<file path="src/rtl/control_sequencer.sv">
// Hardwired control sequencer for the bus datapath: fetch T0-T2, then R-format execute T3-T5.
// Optional mul/div execute path (T4-T6 with HI/LO writes) is enabled by defining CTRL_MULDIV_EN.
module control_sequencer (
  input  logic        clock,
  input  logic        clear,
  input  logic [31:0] IR,
  input  logic        mem_rdy,
  output logic [15:0] Rin,
  output logic [15:0] Rout,
  output logic        PCout,
  output logic        ZLOout,
  output logic        ZHIout,
  output logic        MDRout,
  output logic        MARin,
  output logic        PCin,
  output logic        MDRin,
  output logic        IRin,
  output logic        Yin,
  output logic        Zlowin,
  output logic        Zhighin,
  output logic        HIin,
  output logic        LOin,
  output logic        IncPC,
  output logic        read,
  output logic [4:0]  operation,
  output logic        run
);

`ifdef CTRL_MULDIV_EN
  typedef enum logic [3:0] {
    StRst  = 4'd0,
    StT0   = 4'd1,
    StT1   = 4'd2,
    StT2   = 4'd3,
    StT3   = 4'd4,
    StT4   = 4'd5,
    StT5   = 4'd6,
    StT6   = 4'd7,
    StHalt = 4'd8
  } state_e;
`else
  typedef enum logic [3:0] {
    StRst  = 4'd0,
    StT0   = 4'd1,
    StT1   = 4'd2,
    StT2   = 4'd3,
    StT3   = 4'd4,
    StT4   = 4'd5,
    StT5   = 4'd6,
    StHalt = 4'd8
  } state_e;
`endif

  localparam logic [4:0] OpRfmtMax = 5'b01011;
  localparam logic [4:0] OpMul     = 5'b01111;
  localparam logic [4:0] OpDiv     = 5'b10000;
  localparam logic [4:0] OpHalt    = 5'b11011;

  state_e state_q, state_d;

  logic [4:0]  opcode;
  logic [3:0]  ra, rb, rc;
  logic [15:0] ra_oh, rb_oh, rc_oh;
  logic        is_rfmt, is_muldiv, is_halt, exec_op;
  logic        unused_ir;

  assign opcode    = IR[31:27];
  assign ra        = IR[26:23];
  assign rb        = IR[22:19];
  assign rc        = IR[18:15];
  assign unused_ir = ^IR[14:0];

  assign ra_oh = 16'h0001 << ra;
  assign rb_oh = 16'h0001 << rb;
  assign rc_oh = 16'h0001 << rc;

  assign is_rfmt = (opcode <= OpRfmtMax);
`ifdef CTRL_MULDIV_EN
  assign is_muldiv = (opcode == OpMul) || (opcode == OpDiv);
`else
  assign is_muldiv = 1'b0;
`endif
  assign is_halt = (opcode == OpHalt);
  assign exec_op = is_rfmt || is_muldiv;

  always_ff @(posedge clock) begin
    if (!clear) begin
      state_q <= StRst;
    end else begin
      state_q <= state_d;
    end
  end

  always_comb begin
    state_d = state_q;
    unique case (state_q)
      StRst: state_d = StT0;
      StT0:  state_d = StT1;
      StT1:  state_d = mem_rdy ? StT2 : StT1;
      StT2:  state_d = StT3;
      StT3: begin
        if (exec_op) begin
          state_d = StT4;
        end else if (is_halt) begin
          state_d = StHalt;
        end else begin
          state_d = StT0;
        end
      end
      StT4:  state_d = StT5;
`ifdef CTRL_MULDIV_EN
      StT5:  state_d = is_muldiv ? StT6 : StT0;
      StT6:  state_d = StT0;
`else
      StT5:  state_d = StT0;
`endif
      StHalt: state_d = StHalt;
      default: state_d = StRst;
    endcase
  end

  // Moore strobes; only the T1 memory handshake looks at an input directly.
  always_comb begin
    Rin       = 16'h0000;
    Rout      = 16'h0000;
    PCout     = 1'b0;
    ZLOout    = 1'b0;
    ZHIout    = 1'b0;
    MDRout    = 1'b0;
    MARin     = 1'b0;
    PCin      = 1'b0;
    MDRin     = 1'b0;
    IRin      = 1'b0;
    Yin       = 1'b0;
    Zlowin    = 1'b0;
    Zhighin   = 1'b0;
    HIin      = 1'b0;
    LOin      = 1'b0;
    IncPC     = 1'b0;
    read      = 1'b0;
    operation = 5'b00000;
    unique case (state_q)
      StT0: begin
        PCout  = 1'b1;
        MARin  = 1'b1;
        IncPC  = 1'b1;
        Zlowin = 1'b1;
      end
      StT1: begin
        ZLOout = 1'b1;
        read   = 1'b1;
        PCin   = mem_rdy;
        MDRin  = mem_rdy;
      end
      StT2: begin
        MDRout = 1'b1;
        IRin   = 1'b1;
      end
      StT3: begin
        if (exec_op) begin
          Rout = rb_oh;
          Yin  = 1'b1;
        end
      end
      StT4: begin
        Rout      = rc_oh;
        Zlowin    = 1'b1;
        operation = opcode;
`ifdef CTRL_MULDIV_EN
        Zhighin   = is_muldiv;
`endif
      end
      StT5: begin
        ZLOout = 1'b1;
        if (is_muldiv) begin
`ifdef CTRL_MULDIV_EN
          LOin = 1'b1;
`endif
        end else begin
          Rin = ra_oh;
        end
      end
`ifdef CTRL_MULDIV_EN
      StT6: begin
        ZHIout = 1'b1;
        HIin   = 1'b1;
      end
`endif
      default: ;
    endcase
  end

  assign run = (state_q != StRst) && (state_q != StHalt);

endmodule

</file>
<file path="config.mk">
export PLATFORM = asap7
export DESIGN_NAME = control_sequencer
export DESIGN_NICKNAME = d
export VERILOG_FILES = /design/src/rtl/control_sequencer.sv
export SDC_FILE = /design/constraint.sdc
export NUM_CORES = 1
export LEC_CHECK = 0
export BUFFER_PORTS_ARGS = -buffer_cell BUFx2_ASAP7_75t_R
export CAP_MARGIN = 5
export CORE_ASPECT_RATIO = 1.4
export CORE_MARGIN = 1.5
export CORE_UTILIZATION = 38
export CORNER = TC
export DETAILED_ROUTE_END_ITERATION = 10
export HOLD_SLACK_MARGIN = 15.0
export PLACE_DENSITY_LB_ADDON = 0.25
export SYNTH_ARGS = -nofsm -noshare
export SYNTH_HDL_FRONTEND = slang
export SYNTH_SLANG_ARGS = --single-unit
</file>
<file path="constraint.sdc">
# times in ps, capacitances in fF
create_clock -name clock -period 230 [get_ports clock]
set_clock_uncertainty 20 [all_clocks]
set_input_delay 34.5 -clock clock [delete_from_list [all_inputs] [get_ports clock]]
set_output_delay 34.5 -clock clock [all_outputs]
set_load 2 [all_outputs]
</file>
Word level (Yosys, flattened, before mapping)
Index checks and enable logic that the tools add are counted.

Equality and inequality tests: 9. Reduce and logical (&&, ||, !) cells: 6. Shift operators: 3. Order comparisons: 1. Multiplexer cells: 16.

Operators with widths (number): 1-bit by 4-bit << shifter with 16-bit output, first input constant (3); 16-bit two-way mux (2); 16-bit case mux with 2 select lines (1); 4-bit case mux with 7 select lines (1); 4-bit by 3-bit == test with 1-bit output, second input constant (3); 1-bit two-way mux (9); 4-bit by 2-bit == test with 1-bit output, second input constant (2); 4-bit two-way mux (2); 2-bit OR reduction (3); 5-bit == test, second input constant (1); 5-bit by 4-bit less-or-equal comparator with 1-bit output, second input constant (1); 5-bit two-way mux (1); 4-bit by 1-bit == test with 1-bit output, second input constant (1); 4-bit == test, second input constant (1); 4-bit logical NOT (1); 4-bit != test, second input constant (1); 4-bit nonzero test (1); 1-bit logical AND (1).

Output and inout bits: 53. Input port bits: 35. Register bits: 4. Word-level logic and storage cells: 36.

Logic depth before layout (Yosys ltp)
Gate-level depths: netlist of the first run.

Depth after elaboration: 4. Depth in mapped cells: 5. Mapped depth without buffers: 3.

Worst setup path before layout of the first run
No wires, ideal clock.

Path kind: register -> output. From: reg state_q[3]. To: out PCin. Slack: -17.4 ps. Data required time: 175.5 ps. Stages on the path, launching flop included: 5. Arrival time: 192.9 ps. Path buffers: 2. Cells stage by stage: DFFHQNx1 > BUFx2 > AND2x2 > AND4x1 > BUFx2.

Word-level cells in the longest chain between the ends: 2.

RTL lines: from (decl) (line 59) `state_e state_q, state_d;`; from (signal assigned) (line 88) `state_q <= StRst;`; from (signal assigned) (line 90) `state_q <= state_d;`; 4-bit by 2-bit == test with 1-bit output; 1-bit two-way mux; to (decl) (line 15) `output logic PCin,`.

No other way between the ends.

Worst setup path after layout of the first run
From: reg state_q[3]. To: out Rin[15].

Word-level cells in the longest chain between the ends: 2.

RTL lines: 4-bit by 3-bit == test with 1-bit output (line 142) `unique case (state_q)`; 16-bit two-way mux (line 142); to (decl) (line 8) `output logic [15:0] Rin,`.

No other way between the ends.

==> summary.md, run 1 <==
| Metric | Value |
|---|---|
| Max Slew Vio Count | `0` |
| Core area | `38.6 um^2` |
| CP Max Fanout | `8` |
| Most common cell after layout, fill and taps aside | `BUFx3` |
| Fillers | `230` |
| Power Total | `between 0.0001 and 0.00015 W` |
| Initial Util | `0.389` |
| WP data arrival | `239 ps` |
| Ant. Diodes | `0` |
| Final ANT Viol Nets | `0` |
| Tightest Pin Transition | `roughly 56 ps` |
| # rows | `27` |
| Final Hold Viols | `0` |
| Final period utilization | `1.28` |
| Syn_area_per_cell | `0.0999 um^2` |
| Final WS setup | `-63.8 ps` |
| Fin area | `roughly 26 um^2` |
| Grt ovf | `0` |
| Power density cells | `5040 nW/um^2` |
| Syn Inst Count | `150` |
| I/O Buffers | `68` |
| Final cell utilization of the core | `0.671` |
| Sink Count | `4` |
| Largest net degree at the start of global routing | `13` |
| Layout net count | `271` |
| Synthesized area | `15.0 um^2` |
| Crit Path Class | `flop to output pin` |
| Detailed Place HPWL | `417 um` |
| Max-slew headroom | `0.825` |
| Most used DFF post-synth | `DFFHQNx1` |
| # Max-Cap Violations | `0` |
| Total CTS buffers | `3` |
| # DRC | `0` |
| Vias in the first global route | `roughly 1700` |
| Detailed-routed wire length on M4 | `around 40 um` |
| Detailed-route via count | `1837` |
| Worst-path clk slew | `9 ps` |
| First-pass GRT wire length | `792 um` |
| Failing checks | `negative setup slack` |
| Commonest cells after routing, fill and taps aside | `BUFx3 (50), AND3x1 (32), BUFx2 (24), BUFx6f (24)` |
| Routability cong. | `0.554` |
| Post-DR vias/cell | `6.38` |
| Total track usage | `0.0698` |
| Die area | `just under 90 um^2` |
| Top reg by flops | `state_q` |
| Capturing element type of the critical path | `output pin` |
| Worst setup SP type | `flop` |
| H-tree depth | `1` |
| Largest register FFs | `4` |
| WL M3 | `311 um` |
| Share of post-route cells with drive strength above 1 | `0.607` |
| Worst vdd ir | `roughly 0.0024 V` |
| Worst skew pair latency | `34 ps` |
| Netlist cell types | `28` |
| CTS tree | `done` |
| Iter 0 DRT Violations | `16` |
| CP Data Required Time | `~180 ps` |
| Routed WL | `545 um` |
| Die width | `between 8 and 9 um` |
| Drt wl/cell | `1.89 um` |
| DP Worst Slack | `-46.9 ps` |
| Lkg Pwr | `roughly 32 nW` |
| M2 Wirelength | `158 um` |
| Tmin final | `294 ps` |
| Hold Worst Slack | `21.7 ps` |
| Hold WC Path Type | `input pin to flop` |
| Die Ht | `10.4 um` |
| Outcome | `finished, violations left` |
| CTS Root Cell | `BUFx2` |
| P&R area growth vs syn | `72.7%` |
| CTS max path bufs | `2` |
| Placed inst area | `22.3 um^2` |
| Final setup viols | `50` |
| RSZ-0062 raised after global routing | `true` |
| Largest registers | `state_q: 4 flops` |
| Synth Register Bits | `4` |
| Top Ports | `88` |
| Fmax | `3400 MHz` |
| Yosys warnings | `1` |
| Fraction of registers with async set/reset | `0` |
| Register area share after synthesis | `0.0778` |
| First drt pass iteration count | `2` |
==> power breakdown <==
group / internal [W] / switching, W
sequential: 0.0000228 / 0.00000189
combinational: 0.0000436 / 0.0000408
clock: 0.0000131 / 0.00000814
==> cells by family (layout without fill, tap and decap cells) <==
family,Yosys count,after routing,share of synthesized area
AND/OR/NAND/NOR,82,84,0.549
buffers and inverters,39,118,0.184
AO/OA/AOI/OAI,23,23,0.176
flip-flops,4,4,0.0778
other,1,4,0.00292
XOR/XNOR,1,1,0.0107
==> area by class of cell <==
class                   instances  area, um^2  area share
multi-input cells             108        12.2       0.470
flip-flops and latches          4        1.20      0.0462
tie cells                       4       0.175     0.00676
inverters                      19       0.889      0.0344
clock buffers                   3       0.219     0.00845
repair buffers                 96        9.67       0.374
well taps                      54        1.57      0.0608
==> per-stage QoR <==
stage	TNS, ps	instances
final	-2460	288
after global routing	-2800	288
after CTS	-2573	285
after detailed placement	-1522	271
after global placement	-1381	271
after floorplan	-152	153
==> critical path, cell delays in order, from the launching register on <==
cell and delay (ps):
DFFHQNx1 70, BUFx6f 30, AND5x2 49, AND4x1 35, BUFx3 20
==> cells in the mapped netlist, types with 2 or more instances <==
library cell  number  share of area
AND3x1            34           0.20
INVx1             18          0.053
AND4x1            16           0.11
BUFx2             14          0.068
AND2x2            13          0.076
AO32x1             7          0.054
NOR2x1             6          0.035
AO21x1             5          0.029
AND5x1             4          0.031
DFFHQNx1           4          0.078
AND4x2             3          0.023
BUFx6f             3          0.029
AND2x4             2          0.019
AND5x2             2          0.039
AO22x2             2          0.019
AO32x2             2          0.018
AOI21x1            2          0.016
BUFx3              2          0.012
OA211x2            2          0.016
==> per-layer routing <==
layer  vias to the layer above  GRT usage  part of all wire
M1                         716          -                 -
M2                         934      0.118              0.29
M3                         136      0.166              0.57
M4                          51     0.0177             0.073
M5                           0     0.0309             0.062
M6                           0          0                 0
M7                           -          0                 0
==> what timing repair did <==
item,CTS,global route
gates cloned,2,0
endpoints found under the hold margin,1,0
endpoints found under the setup margin,50,50
resized for setup,44,35
hold buffers,1,0
pin swaps,13,25
setup buffers,8,6
==> path summary, 6_finish.rpt <==
path | cells past startpoint | slack [ps] | end | from
worst max-delay path | 4 | -64 | Rin[15] | state_q[3]
worst min-delay path | 3 | 22 | state_q[2] | clear
worst max register to register | 6 | -12 | state_q[2] | state_q[2]
worst min register to register | 4 | 83 | state_q[0] | state_q[2]
Note: power is estimated with default switching activity, not from simulation.
==> run 2, diff against run 1 <==
--- a/config.mk
+++ b/config.mk
@@ -9,8 +9,9 @@
 export CAP_MARGIN = 5
 export CORE_ASPECT_RATIO = 1.4
 export CORE_MARGIN = 1.5
-export CORE_UTILIZATION = 38
+export CORE_UTILIZATION = 39
 export CORNER = TC
+export CTS_BUF_LIST = BUFx2_ASAP7_75t_R
 export DETAILED_ROUTE_END_ITERATION = 10
 export HOLD_SLACK_MARGIN = 15.0
 export PLACE_DENSITY_LB_ADDON = 0.25
==> run 2 against run 1 <==
Effect of this change: highest routed layer unchanged; largest cell class unchanged; count of clock-buffer cells in the layout did not move; routed wire length fell by 1.7%; cell count fell by 1.7%; the run still ends with negative setup slack unresolved; critical path type unchanged; via count fell by 1.4%.
==> summary.md, run 2 (synthesis gave the netlist of run 1 again) <==
| Metric | Value |
|---|---|
| Fmax | `3430 MHz (was 3400 MHz)` |
| Reg-to-Reg End | `state_q[0] (was state_q[2])` |
| Worst-path clk slew | `10 ps (was 9 ps)` |
| Iter 0 DRT Violations | `13 (was 16)` |
| Final setup viols | `51 (was 50)` |
| Area of the multi-input gates | `12.3 um^2 (was 12.2 um^2)` |
| Top Ports | `88 (unchanged)` |
| I/O Buffers | `68 (unchanged)` |
| Final period utilization | `1.27 (was 1.28)` |
| Reg2Reg Launch Point | `state_q[0] (was state_q[2])` |
| Global routing usage on M2 | `0.129 (was 0.118)` |
| Worst skew pair latency | `34 ps (about the same)` |
| First-pass GRT wire length | `821 um (was 792 um)` |
| First drt pass iteration count | `2 (unchanged)` |
| Hold Path Depth | `3 (unchanged)` |
| Final cell utilization of the core | `0.693 (was 0.671)` |
| Max-slew headroom | `0.827 (was 0.825)` |
| # DRC | `0 (unchanged)` |
| Final ANT Viol Nets | `0 (unchanged)` |
| Grt ovf | `0 (unchanged)` |
| # Max-Cap Violations | `0 (unchanged)` |
| Lkg Pwr | `30.6 nW (was 32.2 nW)` |
| CP Data Required Time | `176 ps (about the same)` |
| Final WS setup | `-61.7 ps (was -63.8 ps)` |
| Worst vdd ir | `0.00272 V (was 0.00243 V)` |
| H-tree depth | `1 (unchanged)` |
| Detailed-route via count | `1811 (was 1837)` |
| Routability cong. | `0.551 (was 0.554)` |
| CTS max path bufs | `2 (unchanged)` |
| # rows | `26 (was 27)` |
| Drt wl/cell | `1.89 um (about the same)` |
| Post-DR vias/cell | `6.40 (was 6.38)` |
| Initial Util | `0.412 (was 0.389)` |
| Core area | `36.4 um^2 (was 38.6 um^2)` |
| Largest net degree at the start of global routing | `13 (unchanged)` |
| Top reg by flops | `state_q (unchanged)` |
| Ant. Diodes | `0 (unchanged)` |
| RSZ-0062 raised after global routing | `true (unchanged)` |
| CP Max Fanout | `5 (was 8)` |
| Detailed-routed wire length on M4 | `53 um (was 40 um)` |
| R2R Setup Slk | `-3 ps (was -12 ps)` |
| M3 usage | `0.168 (was 0.166)` |
| CTS tree | `done (unchanged)` |
| Die width | `8.24 um (was 8.31 um)` |
| Hold path endpoint | `state_q[2] (unchanged)` |
| Share of post-route cells with drive strength above 1 | `0.602 (was 0.607)` |
| Die area | `85.2 um^2 (was 86.6 um^2)` |
| P&R area growth vs syn | `68.3% (was 72.7%)` |
| Commonest cells after routing, fill and taps aside | `BUFx3 (50), AND3x1 (31), BUFx2 (26) (was BUFx3 (50), AND3x1 (32), BUFx2 (24), BUFx6f (24))` |
| WL M3 | `296 um (was 311 um)` |
| Largest registers | `state_q: 4 flops (unchanged)` |
| Hold WC Path Type | `input pin to flop (unchanged)` |
| M4 GRT Util | `0.0262 (was 0.0177)` |
| M2 Wirelength | `158 um (unchanged)` |
| Worst setup SP type | `flop (unchanged)` |
| FF-to-FF path depth | `7 (was 6)` |
| Total track usage | `0.0730 (was 0.0698)` |
| CTS Root Cell | `BUFx2 (unchanged)` |
| HP Start | `clear (unchanged)` |
| Detailed Place HPWL | `433 um (was 417 um)` |
| Max Slew Vio Count | `0 (unchanged)` |
| Total CTS buffers | `3 (unchanged)` |
| Capturing element type of the critical path | `output pin (unchanged)` |
| Global-route layer with the greatest usage | `M3 (unchanged)` |
| Die Ht | `10.3 um (was 10.4 um)` |
| Tightest Pin Transition | `55.3 ps (was 55.9 ps)` |
| Fillers | `223 (was 230)` |
| Vias in the first global route | `1717 (was 1742)` |
| WP data arrival | `237 ps (was 239 ps)` |
| Sink Count | `4 (unchanged)` |
| Failing checks | `negative setup slack (unchanged)` |
| Most common cell after layout, fill and taps aside | `BUFx3 (unchanged)` |
| Tmin final | `292 ps (was 294 ps)` |
| Layout net count | `268 (was 271)` |
| Routed WL | `536 um (was 545 um)` |
| Final Hold Viols | `0 (unchanged)` |
| Sequential Area | `1.20 um^2 (unchanged)` |
| Outcome | `finished, violations left (unchanged)` |
| Crit Path Class | `flop to output pin (unchanged)` |
| Final TNS setup | `-2452 ps (was -2460 ps)` |
| Power density cells | `5030 nW/um^2 (was 5040 nW/um^2)` |
| Largest register FFs | `4 (unchanged)` |
[run 2: where the power goes]
part           leakage, nW  switching, W  internal, W
clock network        0.205    0.00000783    0.0000131
registers             1.00    0.00000193    0.0000227
logic                 29.4     0.0000398    0.0000415
total                 30.6     0.0000495    0.0000773
[run 2: per-stage QoR]
stage                     total power (W)  setup WS (ps)  instances  cell area, um^2  hold slack [ps]
after global routing             0.000131          -66.4        283             25.2             23.4
after detailed placement        0.0000909          -30.4        271             22.1             43.0
final                            0.000127          -61.7        283             25.2             23.2
after CTS                        0.000124          -59.2        282             24.9             20.9
after floorplan                 0.0000740          -14.0        153             16.0             17.6
after global placement          0.0000902          -31.6        271             22.1             42.8
[run 2: worst max-delay path: stages (launching register included)]
cell	delay, ps
DFFHQNx1	65
AND2x4	33
OA211x2	41
AO33x2	44
BUFx6f	19
[run 2: how the worst max path moves through the flow]
| stage | to | slack [ps] | start | depth (start not counted) |
|---|---|---|---|---|
| final | Rout[12] | -62 | state_q[0] | 4 |
| after global routing | Rout[12] | -66 | state_q[0] | 4 |
| after CTS | Rout[12] | -59 | state_q[0] | 4 |
| after detailed placement | Rin[7] | -30 | state_q[0] | 4 |
| after global placement | Rout[9] | -32 | state_q[2] | 4 |
| after floorplan | Rout[11] | -14 | state_q[1] | 5 |
[run 2: metal layers]
layer,vias to the layer above,part of all wire
M2,919,0.29
M3,138,0.55
M1,710,-
M4,44,0.099
M6,0,0
M7,-,0
M5,0,0.052
[run 2: cell type report]
class,count,area share
clock buffers,3,0.00867
inverters,19,0.0358
multi-input cells,108,0.487
flip-flops and latches,4,0.0474
well taps,52,0.0601
tie cells,4,0.00694
repair buffers,93,0.354
[run 2: repair_timing]
item                                    CTS  global route
setup buffers                             5             1
gates cloned                              2             0
pin swaps                                20            10
hold buffers                              1             0
endpoints found under the setup margin   49            51
gates resized for setup                  78             5
hold endpoints to repair                  1             0
==> run 3, diff against run 2 <==
--- a/config.mk
+++ b/config.mk
@@ -9,7 +9,7 @@
 export CAP_MARGIN = 5
 export CORE_ASPECT_RATIO = 1.4
 export CORE_MARGIN = 1.5
-export CORE_UTILIZATION = 39
+export CORE_UTILIZATION = 43
 export CORNER = TC
 export CTS_BUF_LIST = BUFx2_ASAP7_75t_R
 export DETAILED_ROUTE_END_ITERATION = 10
==> constraint.sdc (replaced) <==
# times in ps, capacitances in fF
create_clock -name clock -period 271 [get_ports clock]
set_clock_uncertainty 20 [all_clocks]
set_input_delay 40.65 -clock clock [delete_from_list [all_inputs] [get_ports clock]]
set_output_delay 40.65 -clock clock [all_outputs]
set_load 2 [all_outputs]
==> run 3 against run 2 <==
Effect of this change: the run still ends with negative setup slack unresolved; worst hold slack improved by 5.6 ps; die area shrank 6.3%; sequential power decreased by 15%; count of clock-buffer cells in the layout did not move; combinational power decreased by 26%; first-iteration DRC count increased to 2.6 times the previous value; register-to-register slack improved by 33 ps; routed wire length fell by 2.4%; flip-flop and latch count is the same; clock power fell by 11%; sequential share of layout area grew 0.43 points; power is 22% lower.
==> summary.md, run 3 (synthesis gave the netlist of run 1 again) <==
| Metric | Value |
|---|---|
| Outcome | `finished, violations left (unchanged)` |
| Failing checks | `negative setup slack (unchanged)` |
| Die width | `7.99 um (was 8.24 um)` |
| FF-to-FF path depth | `5 (was 7)` |
| Final period utilization | `1.10` |
| CP Max Fanout | `4 (was 5)` |
| Die Ht | `9.99 um (was 10.3 um)` |
| Post-DR vias/cell | `6.39 (was 6.40)` |
| Most common cell after layout, fill and taps aside | `BUFx3 (unchanged)` |
| Final WS setup | `-28.1 ps (was -61.7 ps)` |
| Grt ovf | `0 (unchanged)` |
| H-tree depth | `1 (unchanged)` |
| Slowest-stage cell, CP | `DFFHQNx1 (unchanged)` |
| Crit Path Class | `flop to output pin (unchanged)` |
| Largest net degree at the start of global routing | `19 (was 13)` |
| CP Data Required Time | `210 ps (was 176 ps)` |
| Worst setup SP type | `flop (unchanged)` |
| HP Start | `clear (unchanged)` |
| WL M3 | `251 um (was 296 um)` |
| Top reg by flops | `state_q (unchanged)` |
| Worst-path clk slew | `11 ps (was 10 ps)` |
| CTS max path bufs | `2 (unchanged)` |
| Worst skew pair latency | `35 ps (was 34 ps)` |
| Reg2Reg Launch Point | `state_q[1] (was state_q[0])` |
| Hold WC Path Type | `input pin to flop (unchanged)` |
| Non-filler cells, final | `272 (was 283)` |
| Share of post-route cells with drive strength above 1 | `0.568 (was 0.602)` |
| Power density cells | `4290 nW/um^2 (was 5030 nW/um^2)` |
| Drt wl/cell | `1.92 um (was 1.89 um)` |
| DP Worst Slack | `0.436 ps (was -30.4 ps)` |
| Max-slew headroom | `0.830 (was 0.827)` |
| Detailed Place HPWL | `422 um (was 433 um)` |
| Capturing element type of the critical path | `output pin (unchanged)` |
| Core area | `33.5 um^2 (was 36.4 um^2)` |
| Slowest stage delay, CP | `68 ps (was 65 ps)` |
| Final Hold Viols | `0 (unchanged)` |
| Routed WL | `523 um (was 536 um)` |
| Layout net count | `259 (was 268)` |
| CTS tree | `done (unchanged)` |
| Initial Util | `0.447 (was 0.412)` |
| Vias in the first global route | `1670 (was 1717)` |
| Sink Count | `4 (unchanged)` |
| CP Cell Sequence | `AND2x4 > OA211x2 > AO33x2 > BUFx6f (unchanged)` |
| Routability cong. | `0.558 (was 0.551)` |
| Ant. Diodes | `0 (unchanged)` |
| Final ANT Viol Nets | `0 (unchanged)` |
| Commonest cells after routing, fill and taps aside | `BUFx3 (43), AND3x1 (33), BUFx2 (30) (was BUFx3 (50), AND3x1 (31), BUFx2 (26))` |
| Total CTS buffers | `3 (unchanged)` |
| First drt pass iteration count | `4 (was 2)` |
| Fmax | `3340 MHz` |
| Fin area | `23.1 um^2 (was 25.2 um^2)` |
| I/O Buffers | `68 (unchanged)` |
| Placed Instances | `260 (was 271)` |
| First-pass GRT wire length | `817 um (was 821 um)` |
| Final setup viols | `41 (was 51)` |
| Detailed-routed wire length on M4 | `66 um (was 53 um)` |
| # DRC | `0 (unchanged)` |
| Largest register FFs | `4 (unchanged)` |
| Tmin final | `between 200 and 300 ps` |
| CTS Root Cell | `BUFx2 (unchanged)` |
| Tightest Pin Transition | `54.3 ps (was 55.3 ps)` |
| WP data arrival | `238 ps (was 237 ps)` |
| Crit. Startpoint | `state_q[1] (was state_q[0])` |
| Detailed-route via count | `1738 (was 1811)` |
| Top Ports | `88 (unchanged)` |
| M2 Wirelength | `181 um (was 158 um)` |
| # rows | `25 (was 26)` |
| Hold Path Depth | `3 (unchanged)` |
| # Max-Cap Violations | `0 (unchanged)` |
| Die area | `79.8 um^2 (was 85.2 um^2)` |
| Max Slew Vio Count | `0 (unchanged)` |
| P&R area growth vs syn | `54.2% (was 68.3%)` |
| RSZ-0062 raised after global routing | `true (unchanged)` |
| Largest registers | `state_q: 4 flops (unchanged)` |
| Total track usage | `0.0760 (was 0.0730)` |
| Iter 0 DRT Violations | `34 (was 13)` |
| Worst vdd ir | `0.00215 V (was 0.00272 V)` |
| Lkg Pwr | `27.5 nW (was 30.6 nW)` |
| Placed inst area | `20.5 um^2 (was 22.1 um^2)` |
==> run 3: power breakdown <==
part | switching (W) | internal, W
clock network | 0.00000738 | 0.0000111
logic | 0.0000316 | 0.0000282
registers | 0.00000169 | 0.0000192
==> run 3: critical path, delay by kind of cell, from the launching register on <==
family                 cells  cell delay, ps
AOI/OAI and AO/OA          2              83
buffers and inverters      1              19
and+or+nand+nor            1              32
DFF                        1              68
==> run 3: path summary, 6_finish.rpt <==
| check | end | slack (ps) |
|---|---|---|
| worst max-delay path | Rout[12] | -28 |
| worst min-delay path | state_q[2] | 29 |
| worst max register to register | state_q[2] | 30 |
| worst min register to register | state_q[0] | 87 |
==> run 3: layer usage <==
layer	share of wire	global-route usage
M3	0.48	0.164
M4	0.13	0.0395
M5	0.044	0.0233
M7	0	0
M2	0.35	0.139
M6	0	0
==> run 3: final cells by class <==
cell class	instances	area [um^2]
fill	204	10.4
inverter	19	0.889
timing repair buffer	84	7.71
sequential	4	1.20
multi-input combinational	108	11.5
clock buffer	3	0.219
tie	4	0.175
tap	50	1.46
==> run 3: repair_timing <==
item,CTS,global route
resized for setup,56,6
hold buffers,1,0
setup endpoints to repair,38,46
setup buffers,4,2
hold endpoints to repair,1,0
gates cloned,2,0
pin swaps,26,6
==> run 3: stage by stage <==
stage	power (W)	setup TNS, ps	utilization	hold slack (ps)
global placement	0.0000729	0	0.611	47.7
detailed placement	0.0000738	0	0.611	48.9
floorplan	0.0000601	0	-	23.7
CTS	0.0000957	-670	0.673	28.2
finish	0.0000992	-678	0.689	28.8
global route	0.000103	-946	0.689	29.3
